--- config.mk ---
export PLATFORM = asap7
export DESIGN_NAME = mem_arbiter
export DESIGN_NICKNAME = d
export VERILOG_FILES = /design/src/rtl/mem_arb_pkg.sv /design/src/rtl/arb_starve_counter.sv /design/src/rtl/mem_arbiter.sv
export SDC_FILE = /design/constraint.sdc
export NUM_CORES = 1
export LEC_CHECK = 0
export BUFFER_PORTS_ARGS = -buffer_cell BUFx3_ASAP7_75t_R
export CORE_MARGIN = 2
export CORE_UTILIZATION = 32
export CORNER = TC
export DETAILED_ROUTE_END_ITERATION = 8
export HOLD_SLACK_MARGIN = 8.0
export PLACE_DENSITY = 0.77
export SETUP_SLACK_MARGIN = 15.0
export SKIP_LAST_GASP = 1
export SYNTH_ARGS = -nofsm -noshare
export SYNTH_HDL_FRONTEND = slang
export SYNTH_SLANG_ARGS = --single-unit
export TNS_END_PERCENT = 10
--- constraint.sdc ---
# times in ps, capacitances in fF
create_clock -name clock -period 310 [get_ports clock]
set_clock_uncertainty 20 [all_clocks]
set_input_delay 31 -clock clock [delete_from_list [all_inputs] [get_ports clock]]
set_output_delay 31 -clock clock [all_outputs]
set_load 1 [all_outputs]
--- src/rtl/mem_arb_pkg.sv ---
// mem_arb_pkg: shared state/port encodings and default sizes for the memory arbiter.
package mem_arb_pkg;
  typedef enum logic {ARB, LOCKED} state_e;
  typedef enum logic [1:0] {PORT_D, PORT_I, PORT_X} port_e;
  localparam int AW_DEF = 10;
  localparam int DW_DEF = 32;
  localparam int STARVE_MAX_DEF = 4;
endpackage

--- src/rtl/arb_starve_counter.sv ---
// arb_starve_counter: saturating count of consecutive cycles the loader port was refused.
module arb_starve_counter #(
  parameter int MAX = 4
) (
  input  logic clock,
  input  logic reset,
  input  logic inc_i,
  output logic sat_o
);
  localparam int W = $clog2(MAX + 1);
  logic [W-1:0] cnt_q, cnt_d;
  assign sat_o = cnt_q == W'(MAX);
  // Any cycle without a refused request restarts the count.
  assign cnt_d = !inc_i ? '0 : sat_o ? cnt_q : cnt_q + 1'b1;
  always_ff @(posedge clock)
    cnt_q <= reset ? '0 : cnt_d;
endmodule

--- src/rtl/mem_arbiter.sv ---
// mem_arbiter: three-port (data, fetch, loader) arbiter onto one synchronous single-port RAM,
// with loader starvation override and a loader burst lock.
module mem_arbiter
  import mem_arb_pkg::*;
#(
  parameter int AW = AW_DEF,
  parameter int DW = DW_DEF,
  parameter int STARVE_MAX = STARVE_MAX_DEF
) (
  input  logic          clock,
  input  logic          reset,
  input  logic          d_req,
  input  logic          d_we,
  input  logic [AW-1:0] d_addr,
  input  logic [DW-1:0] d_wdata,
  output logic          d_gnt,
  input  logic          i_req,
  input  logic [AW-1:0] i_addr,
  output logic          i_gnt,
  input  logic          x_req,
  input  logic          x_we,
  input  logic [AW-1:0] x_addr,
  input  logic [DW-1:0] x_wdata,
  input  logic          x_lock,
  output logic          x_gnt,
  output logic          d_rvalid,
  output logic          i_rvalid,
  output logic          x_rvalid,
  output logic [DW-1:0] rdata,
  output logic          m_en,
  output logic          m_we,
  output logic [AW-1:0] m_addr,
  output logic [DW-1:0] m_wdata,
  input  logic [DW-1:0] m_rdata,
  output logic          cpu_stall
);
  state_e state_q, state_d;
  port_e  pend_port_q, pend_port_d;
  logic   pend_vld_q, pend_vld_d;
  logic   locked, sat;
  assign locked = state_q == LOCKED;
  // Loader wins when locked, starved, or uncontested; grants are suppressed while in reset.
  assign x_gnt = !reset && x_req && (locked || sat || !(d_req || i_req));
  assign d_gnt = !reset && !locked && d_req && !x_gnt;
  assign i_gnt = !reset && !locked && i_req && !d_req && !x_gnt;
  assign m_en    = d_gnt || i_gnt || x_gnt;
  assign m_we    = d_gnt ? d_we : x_gnt ? x_we : 1'b0;
  assign m_addr  = d_gnt ? d_addr : i_gnt ? i_addr : x_addr;
  assign m_wdata = d_gnt ? d_wdata : x_wdata;
  assign cpu_stall = !reset && ((d_req && !d_gnt) || (i_req && !i_gnt));
  assign d_rvalid = !reset && pend_vld_q && pend_port_q == PORT_D;
  assign i_rvalid = !reset && pend_vld_q && pend_port_q == PORT_I;
  assign x_rvalid = !reset && pend_vld_q && pend_port_q == PORT_X;
  assign rdata = (d_rvalid || i_rvalid || x_rvalid) ? m_rdata : '0;
  always_comb begin
    state_d = locked ? (x_lock ? LOCKED : ARB) : ((x_gnt && x_lock) ? LOCKED : ARB);
    pend_vld_d = m_en && !m_we;
    pend_port_d = d_gnt ? PORT_D : i_gnt ? PORT_I : PORT_X;
  end
  always_ff @(posedge clock) begin
    if (reset) begin
      state_q <= ARB;
      pend_vld_q <= 1'b0;
      pend_port_q <= PORT_D;
    end else begin
      state_q <= state_d;
      pend_vld_q <= pend_vld_d;
      pend_port_q <= pend_port_d;
    end
  end
  arb_starve_counter #(.MAX(STARVE_MAX)) u_starve (
    .clock(clock),
    .reset(reset),
    .inc_i(x_req && !x_gnt),
    .sat_o(sat)
  );
endmodule

* After elaboration in Yosys (flattened, before gate mapping)
Cells that the tools add are included.
** Operators by class
- Add/sub/neg operators :: 1
- Muxes and demuxes :: 10
- Equal/unequal tests :: 3
- Bitwise logic cells :: 1
- Reductions and logical operators :: 37
** Operators with widths (number)
- 32-bit 2-to-1 mux :: 2
- 10-bit 2-to-1 mux :: 2
- 1-bit logical AND :: 18
- 1-bit zero test :: 8
- 1-bit logical OR :: 8
- 1-bit 2-to-1 mux :: 5
- 2-bit OR reduction :: 2
- 3-bit by 1-bit adder with 3-bit output, second input constant :: 1
- 3-bit == test, second input constant :: 1
- 2-bit by 1-bit == test with 1-bit output, second input constant :: 1
- 2-bit == test, second input constant :: 1
- 2-bit zero test :: 1
- 2-bit 2-to-1 mux :: 1
- 1-bit inverter :: 1
** Storage, ports and cells
- Flip-flop bits (word level) :: 7
- Word-level logic and storage cells :: 56
- Input port bits :: 134
- Output and inout port bits :: 83

* Depth between registers and ports, before layout
Gate-level depths: netlist of the first run.
- Word-level depth :: 10
- Depth in mapped cells :: 8
- Depth with buffers taken out :: 7

* By module
From an unflattened synthesis of the first run, not the netlist that was laid out.
** Unflattened totals
- Cell total of the unflattened synthesis :: 203
- Area total of the unflattened synthesis :: 19.814 µm²
** Modules (own cells, without submodules)
- mem_arbiter :: seq. area each 1.166 µm², instances 1, area each 17.963 µm², cells an instance 190
- arb_starve_counter :: seq. area each 0.875 µm², instances 1, area each 1.852 µm², cells an instance 13

* Worst setup path after synthesis of the first run
No wires, ideal clock.
- Path type :: reg-to-output
- Start :: reg u_starve.cnt_q[0]
- End :: out m_wdata[10]
- Setup slack :: 47.7 ps
- Required time :: 259.0 ps
- Buffers on the path :: 2
- Data arrival time :: 211.3 ps
- Stages on the path, launching flop included :: 7
- Path through :: DFFHQNx1 -> NAND2x1 -> OAI21x1 -> AO21x2 -> BUFx6f -> BUFx3 -> AO21x2
** Between the ends
- Cells in the longest elaborated chain, start to end :: 7
** Ends and longest elaborated chain
- start: declaration :: line arb_starve_counter.sv:11 : logic [W-1:0] cnt_q, cnt_d;
- start signal: assignment :: line arb_starve_counter.sv:16 : cnt_q <= reset ? '0 : cnt_d;
- 3-bit == test :: line arb_starve_counter.sv:12 : assign sat_o = cnt_q == W'(MAX);
- 1-bit logical OR (2 in a row) :: line mem_arbiter.sv:43 : assign x_gnt = !reset && x_req && (locked || sat || !(d_req || i_req));
- 1-bit logical AND :: line mem_arbiter.sv:43
- 1-bit zero test :: line mem_arbiter.sv:44 : assign d_gnt = !reset && !locked && d_req && !x_gnt;
- 1-bit logical AND :: line mem_arbiter.sv:44
- 32-bit 2-to-1 mux :: line mem_arbiter.sv:49 : assign m_wdata = d_gnt ? d_wdata : x_wdata;
- end: declaration :: line mem_arbiter.sv:33 : output logic [DW-1:0] m_wdata,
No other way between the ends.

* Worst setup path in the final report of the first run
- Start :: reg state_q, in the netlist locked
- End :: out m_wdata[18]
** Between the ends
- Cells in the longest elaborated chain, start to end :: 6
- Elaborated cells on any way between the ends :: 9
- Classes of those cells :: mux: 1; reduce/logical: 8
** Ends and longest elaborated chain
- start: declaration :: line mem_arbiter.sv:37 : state_e state_q, state_d;
- start signal: assignment :: line mem_arbiter.sv:66 : state_q <= state_d;
- 1-bit logical OR (2 in a row) :: line mem_arbiter.sv:43
- 1-bit logical AND :: line mem_arbiter.sv:43
- 1-bit zero test :: line mem_arbiter.sv:44
- 1-bit logical AND (*) :: line mem_arbiter.sv:44
- 32-bit 2-to-1 mux (*) :: line mem_arbiter.sv:49
Mark *: on every way between the ends. The rest lies on a longest branch, timed or not.

==> metrics.cfg, run 1 <==
[critical_path]
r2r_slack_ps=63
cp.arrival_ps=275
critPathMaxFanout=7
worstPathRequired_ps=259
crit_chain=OA21x2, OAI21x1, AO21x2, BUFx12f, INVx4, AND2x2, AO21x2, BUFx3
crit_slowest_cell=DFFHQNx1
crit_path_max_incr_delay_ps=61
path_class=reg2out
cp_common_cell=AO21x2
end_kind=primary output
cp_num_buf_inv=3
critPathTopFamily=compound AO/OA/AOI/OAI gates
critPathLaunchType=flip-flop

[final_layout]
fillers=349
num_antenna_cells=0
drive_gt1_share_pct=86.9
fin_cells=483
area_growth_pct=111
final_cell_mix=BUFx3 (225), AND2x2 (67), AO21x2 (31), AO21x1 (24), OA21x2 (15)
final_common_cell=BUFx3
final_nets=562
final_core_util_pct=71.5

[floorplan]
ios=217
rows=28
coreArea_um2=59.2
fp.dieArea_um2=142
die_x_um=11.9
initial_core_util_pct=33.9
dieHeight_um=11.9

[drt]
wl_m3_um=487
drt_iter0_drc=57
drc=0
antenna_left=0
vias=2955
first_pass_iters=2
drt-m2-wl_um=354
wl_m4_um=200
wire_per_inst_um=2.54
viasPerCell=6.12
wl_um=1230

[global_route]
grt_max_degree=33
m3_usage_pct=18.0
gr-total-overflow=0
grtUsagem2_pct=16.5
grt.busiest_layer=M3
grt_usage_pct=9.74
use_m4_pct=6.64
first_global_vias=2729
grt_pass1_wl_um=1690

[synthesis]
avgSynthCellArea_um2=0.100
yosysWarnings=1
synth_cells=200
seq_area_frac_synth_pct=10.2
yosys.cell_types.count=22
yosys-top-cells-area=AND2x2 (30%), AO21x2 (15%), AO21x1 (10%)
synth-seq-cells=7
synthesis.area_um2=20.1
synth_top_area_cell=AND2x2
synth_top_cell_area_share_pct=29.6
synth_nets=334

[sta]
slew_headroom_pct=69.0
hold_violations=0
fmax_mhz=3070
fin_crit_ps=326
post-route-period-util_pct=105
whs_ps=12.4
setup_slack_ps=-15.8
worst_pin_slew_ps=99.2
slew_violations=0
grt_setup_unrepaired=yes
finalSetupViolCount=44

[place]
hpwl_um=1030
dpl_worst_slack_ps=18.6
portBuffers=216
place.gp.congestion=0.590
post-place-cells=457

[clock_network]
clock-sinks=7
cts_made_buffers=3
clk_latency_ps=39
htree_levels=1
cts_tree=done
clockBufferDepth=2
cts_root_buf=BUFx2
clk_pin_slew_ps=18

[pwr]
powerDensity_nw_per_um2=4960
switching_share_pct=28.8
leakage_nw=49.2
p_comb_share_pct=69.4
ir_worst_vdd_mv=1.39
p_clk_share_pct=16.9
power_frac_seq_pct=13.8
internal_power_w=0.000149
power_w=0.000210
power.net_switching_w=0.0000603

[worst_hold_path]
min_path_type=in2reg

[status]
status=finished, violations left
violations=negative setup slack

[run]
drv_cap=0

[final timing paths]
kind,start,to,cells after the start
worst max-delay path,locked,m_wdata[18],8
worst min-delay path,x_req,u_starve.cnt_q[2],3
worst max register to register,locked,pend_vld_q,6
worst min register to register,u_starve.cnt_q[2],u_starve.cnt_q[2],2
[area by class of cell]
cell class                      instances  area [um^2]  share of cell area, %
Timing Repair inverter                  4        0.335                  0.793
Sequential cell                         7         2.04                   4.82
Timing Repair Buffer                  234         21.4                   50.5
Clock buffer                            4        0.423                  0.999
Inverter                               10        0.539                   1.27
Tap cell                               56         1.63                   3.86
Multi-Input combinational cell        168         16.0                   37.8
[registers in the layout, indices dropped and copies added, names as in the netlist]
signal,flops
u_starve.cnt_q,3
pend_port_q,2
locked,1
pend_vld_q,1
[what timing repair did]
action | 4_1_cts | 5_1_grt
setup buffers | 8 | 2
cloned | 8 | 1
endpoints found under the setup margin | 46 | 50
hold buffers | 2 | 1
resized for setup | 18 | 0
endpoints found under the hold margin | 2 | 1
pin swaps | 3 | 1
[cells in the mapped netlist, drive strengths merged]
cell / instances
OA21: 14
OR3: 1
OAI21: 3
INV: 10
AND2: 68
BUF: 17
AND3: 7
OR4: 1
XOR2: 1
DFFHQN: 7
AO21: 54
NOR2: 1
OA211: 12
NAND2: 3
AO32: 1
[cells by family after synthesis]
family          share of synthesized area, %
compound gates                          42.1
flops                                   10.2
buf+inv                                 11.5
simple gates                            35.4
xor+xnor                               0.799
[layer usage]
layer	share of wire [%]	up-vias
M6	0	0
M7	0	-
M5	15	0
M1	-	1138
M3	40	313
M2	29	1360
M4	16	144
[power groups by stage]
| stage | clock [W] | combinational (W) | sequential (W) |
|---|---|---|---|
| after CTS | 0.0000354 | 0.000145 | 0.0000289 |
| after floorplan | 0 | 0.0000611 | 0.0000300 |
| after global routing | 0.0000372 | 0.000151 | 0.0000289 |
| final | 0.0000354 | 0.000145 | 0.0000289 |
| after global placement | 0 | 0.000133 | 0.0000298 |
| after detailed placement | 0 | 0.000134 | 0.0000298 |
[tightest hold or removal path: cells and delay by family]
family                 cells  cell delay [ps]
AND/OR/NAND/NOR            2               36
buffers and inverters      1               18
[per-stage QoR]
stage / area, um^2 / TNS (ps)
finish: 42.3 / -564
global route: 42.3 / -894
CTS: 42.0 / -476
detailed placement: 39.0 / 0
global placement: 39.0 / 0
floorplan: 20.1 / 0
Power figures use the tool's default switching activity.
==> run 2, diff against run 1 <==
Settings changed: CTS_BUF_LIST set to BUFx8_ASAP7_75t_R.
==> metrics.cfg, run 2 (same netlist as run 1, synthesis figures left out) <==
[global_route]
grt_pass1_wl_um=1690  ; -0.24%
first_global_vias=2718  ; -0.40%
grt_usage_pct=9.72  ; -0.025 points
grt_max_degree=33  ; unchanged
gr-total-overflow=0  ; unchanged

[sta]
finalSetupTns_ps=-599  ; -34.7 ps
setup_slack_ps=-16.4  ; -0.660 ps
slew_violations=0  ; unchanged
hold_violations=0  ; unchanged
worst_pin_slew_ps=99.2  ; +0.0226 ps
finalSetupViolCount=44  ; unchanged
slew_headroom_pct=69.0  ; about the same
grt_setup_unrepaired=yes
post-route-period-util_pct=105  ; +0.21 points
fmax_mhz=3060  ; -0.20%
fin_crit_ps=326  ; +0.660 ps

[drt]
drt_iter0_drc=73  ; +28%
antenna_left=0  ; unchanged
viasPerCell=6.09  ; -0.47%
first_pass_iters=3  ; +1
wire_per_inst_um=2.56  ; +0.66%
wl_um=1230  ; +0.24%
drc=0  ; unchanged
vias=2929  ; -0.88%

[critical_path]
crit_slowest_cell=DFFHQNx1
cp_common_cell=AO21x2
crit_path_max_incr_delay_ps=59  ; -3 ps
critPathLaunchType=flip-flop
crit_chain=OA21x2, OAI21x1, AO21x2, BUFx12f, INVx4, AND2x2, AO21x2, BUFx3
end_kind=primary output
critPathMaxFanout=7  ; unchanged
path_class=reg2out
cp.arrival_ps=275  ; about the same
critPathTopFamily=compound AO/OA/AOI/OAI gates
worstPathRequired_ps=259  ; about the same
cp_num_buf_inv=3  ; unchanged

[floorplan]
rows=28  ; unchanged
die_x_um=11.9  ; unchanged
ios=217  ; unchanged
coreArea_um2=59.2  ; unchanged
initial_core_util_pct=33.9  ; unchanged
dieHeight_um=11.9  ; unchanged
fp.dieArea_um2=142  ; unchanged

[clock_network]
clk_latency_ps=42  ; +3 ps
cts_root_buf=BUFx8
clockBufferDepth=2  ; unchanged
clock-sinks=7  ; unchanged
cts_made_buffers=3  ; unchanged
clk_pin_slew_ps=11  ; -7 ps
htree_levels=1  ; unchanged
cts_tree=done

[final_layout]
fillers=342  ; -2.0%
drive_gt1_share_pct=86.8  ; about the same
final_core_util_pct=71.5  ; unchanged
largest_register_ffs=3  ; unchanged
final_nets=560  ; -0.36%
fin_area_um2=42.3  ; unchanged
final_cell_mix=BUFx3 (224), AND2x2 (67), AO21x2 (31), AO21x1 (24), OA21x2 (15)
regMostFlops=u_starve.cnt_q
fin_cells=481  ; -0.41%
reg.largest.list=u_starve.cnt_q x3, pend_port_q x2
final_common_cell=BUFx3
num_antenna_cells=0  ; unchanged
area_growth_pct=111  ; unchanged

[status]
violations=negative setup slack
status=finished, violations left

[worst_hold_path]
min_path_type=in2reg

[place]
placed_cell_area_um2=39.0  ; unchanged
hpwl_um=1030  ; unchanged
post-place-cells=457  ; unchanged
portBuffers=216  ; unchanged
place.gp.congestion=0.590  ; unchanged

[pwr]
ir_worst_vdd_mv=1.58  ; +14%
powerDensity_nw_per_um2=5220  ; +5.3%
leakage_nw=49.2  ; about the same

[run]
drv_cap=0  ; unchanged

run 2: cell count changes in the layout (fill, tap and decap cells not counted):
| cell | previous run | this run |
|---|---|---|
| BUFx3 | 225 | 224 |
| BUFx2 | 6 | 2 |
| INVx2 | 0 | 1 |
| BUFx8 | 0 | 3 |
| BUFx10 | 1 | 0 |
run 2: layer usage:
metal | GRT usage [%] | wire length (um) | vias up
M4 | 6.64 | 206 | 146
M6 | 0 | 0 | 0
M3 | 18.0 | 488 | 310
M5 | 7.05 | 184 | 0
M1 | - | - | 1134
M2 | 16.4 | 349 | 1339
M7 | 0 | 0 | -
run 2: worst reg2reg max path, stage by stage, from the launching register on:
cell and delay (ps):
DFFHQNx1 59, OA21x2 30, OAI21x1 14, AO21x2 35, BUFx12f 27, BUFx12f 22
OA211x2 32
run 2: through the flow:
step	worst slack (ps)	hold slack (ps)	total power, W
6_report	-16.4	9.09	0.000221
5_1_grt	-21.4	9.21	0.000228
4_1_cts	-13.0	9.33	0.000220
3_5_place_dp	18.6	42.7	0.000164
3_3_place_gp	21.0	42.7	0.000163
2_1_floorplan	47.7	20.6	0.0000910
run 2: path summary, 6_finish.rpt:
path	startpoint	cells past startpoint	to	slack (ps)
max	locked	8	m_wdata[18]	-16
min	d_we	3	pend_vld_q	9
max reg2reg	locked	6	pend_vld_q	65
min reg2reg	u_starve.cnt_q[2]	2	u_starve.cnt_q[2]	63
run 2: report_power, final:
group	internal (W)	total [W]	switching [W]
combinational	0.0000977	0.000145	0.0000472
sequential	0.0000283	0.0000291	0.000000887
clock	0.0000334	0.0000467	0.0000133
run 2: cell type report:
class	count	area [um^2]	area share [%]
timing repair buffer	232	21.2	50.1
multi-input combinational	168	16.0	37.8
sequential	7	2.04	4.82
tap	56	1.63	3.86
inverter	10	0.539	1.27
clock buffer	3	0.525	1.24
timing repair inverter	4	0.335	0.793
clock inverter	1	0.0583	0.138
run 2: what timing repair did:
item	CTS	global route
endpoints found under the hold margin	2	0
pin swaps	3	1
hold buffers	2	0
setup endpoints to repair	46	46
gates cloned	8	1
setup buffers	8	1
resized for setup	18	0
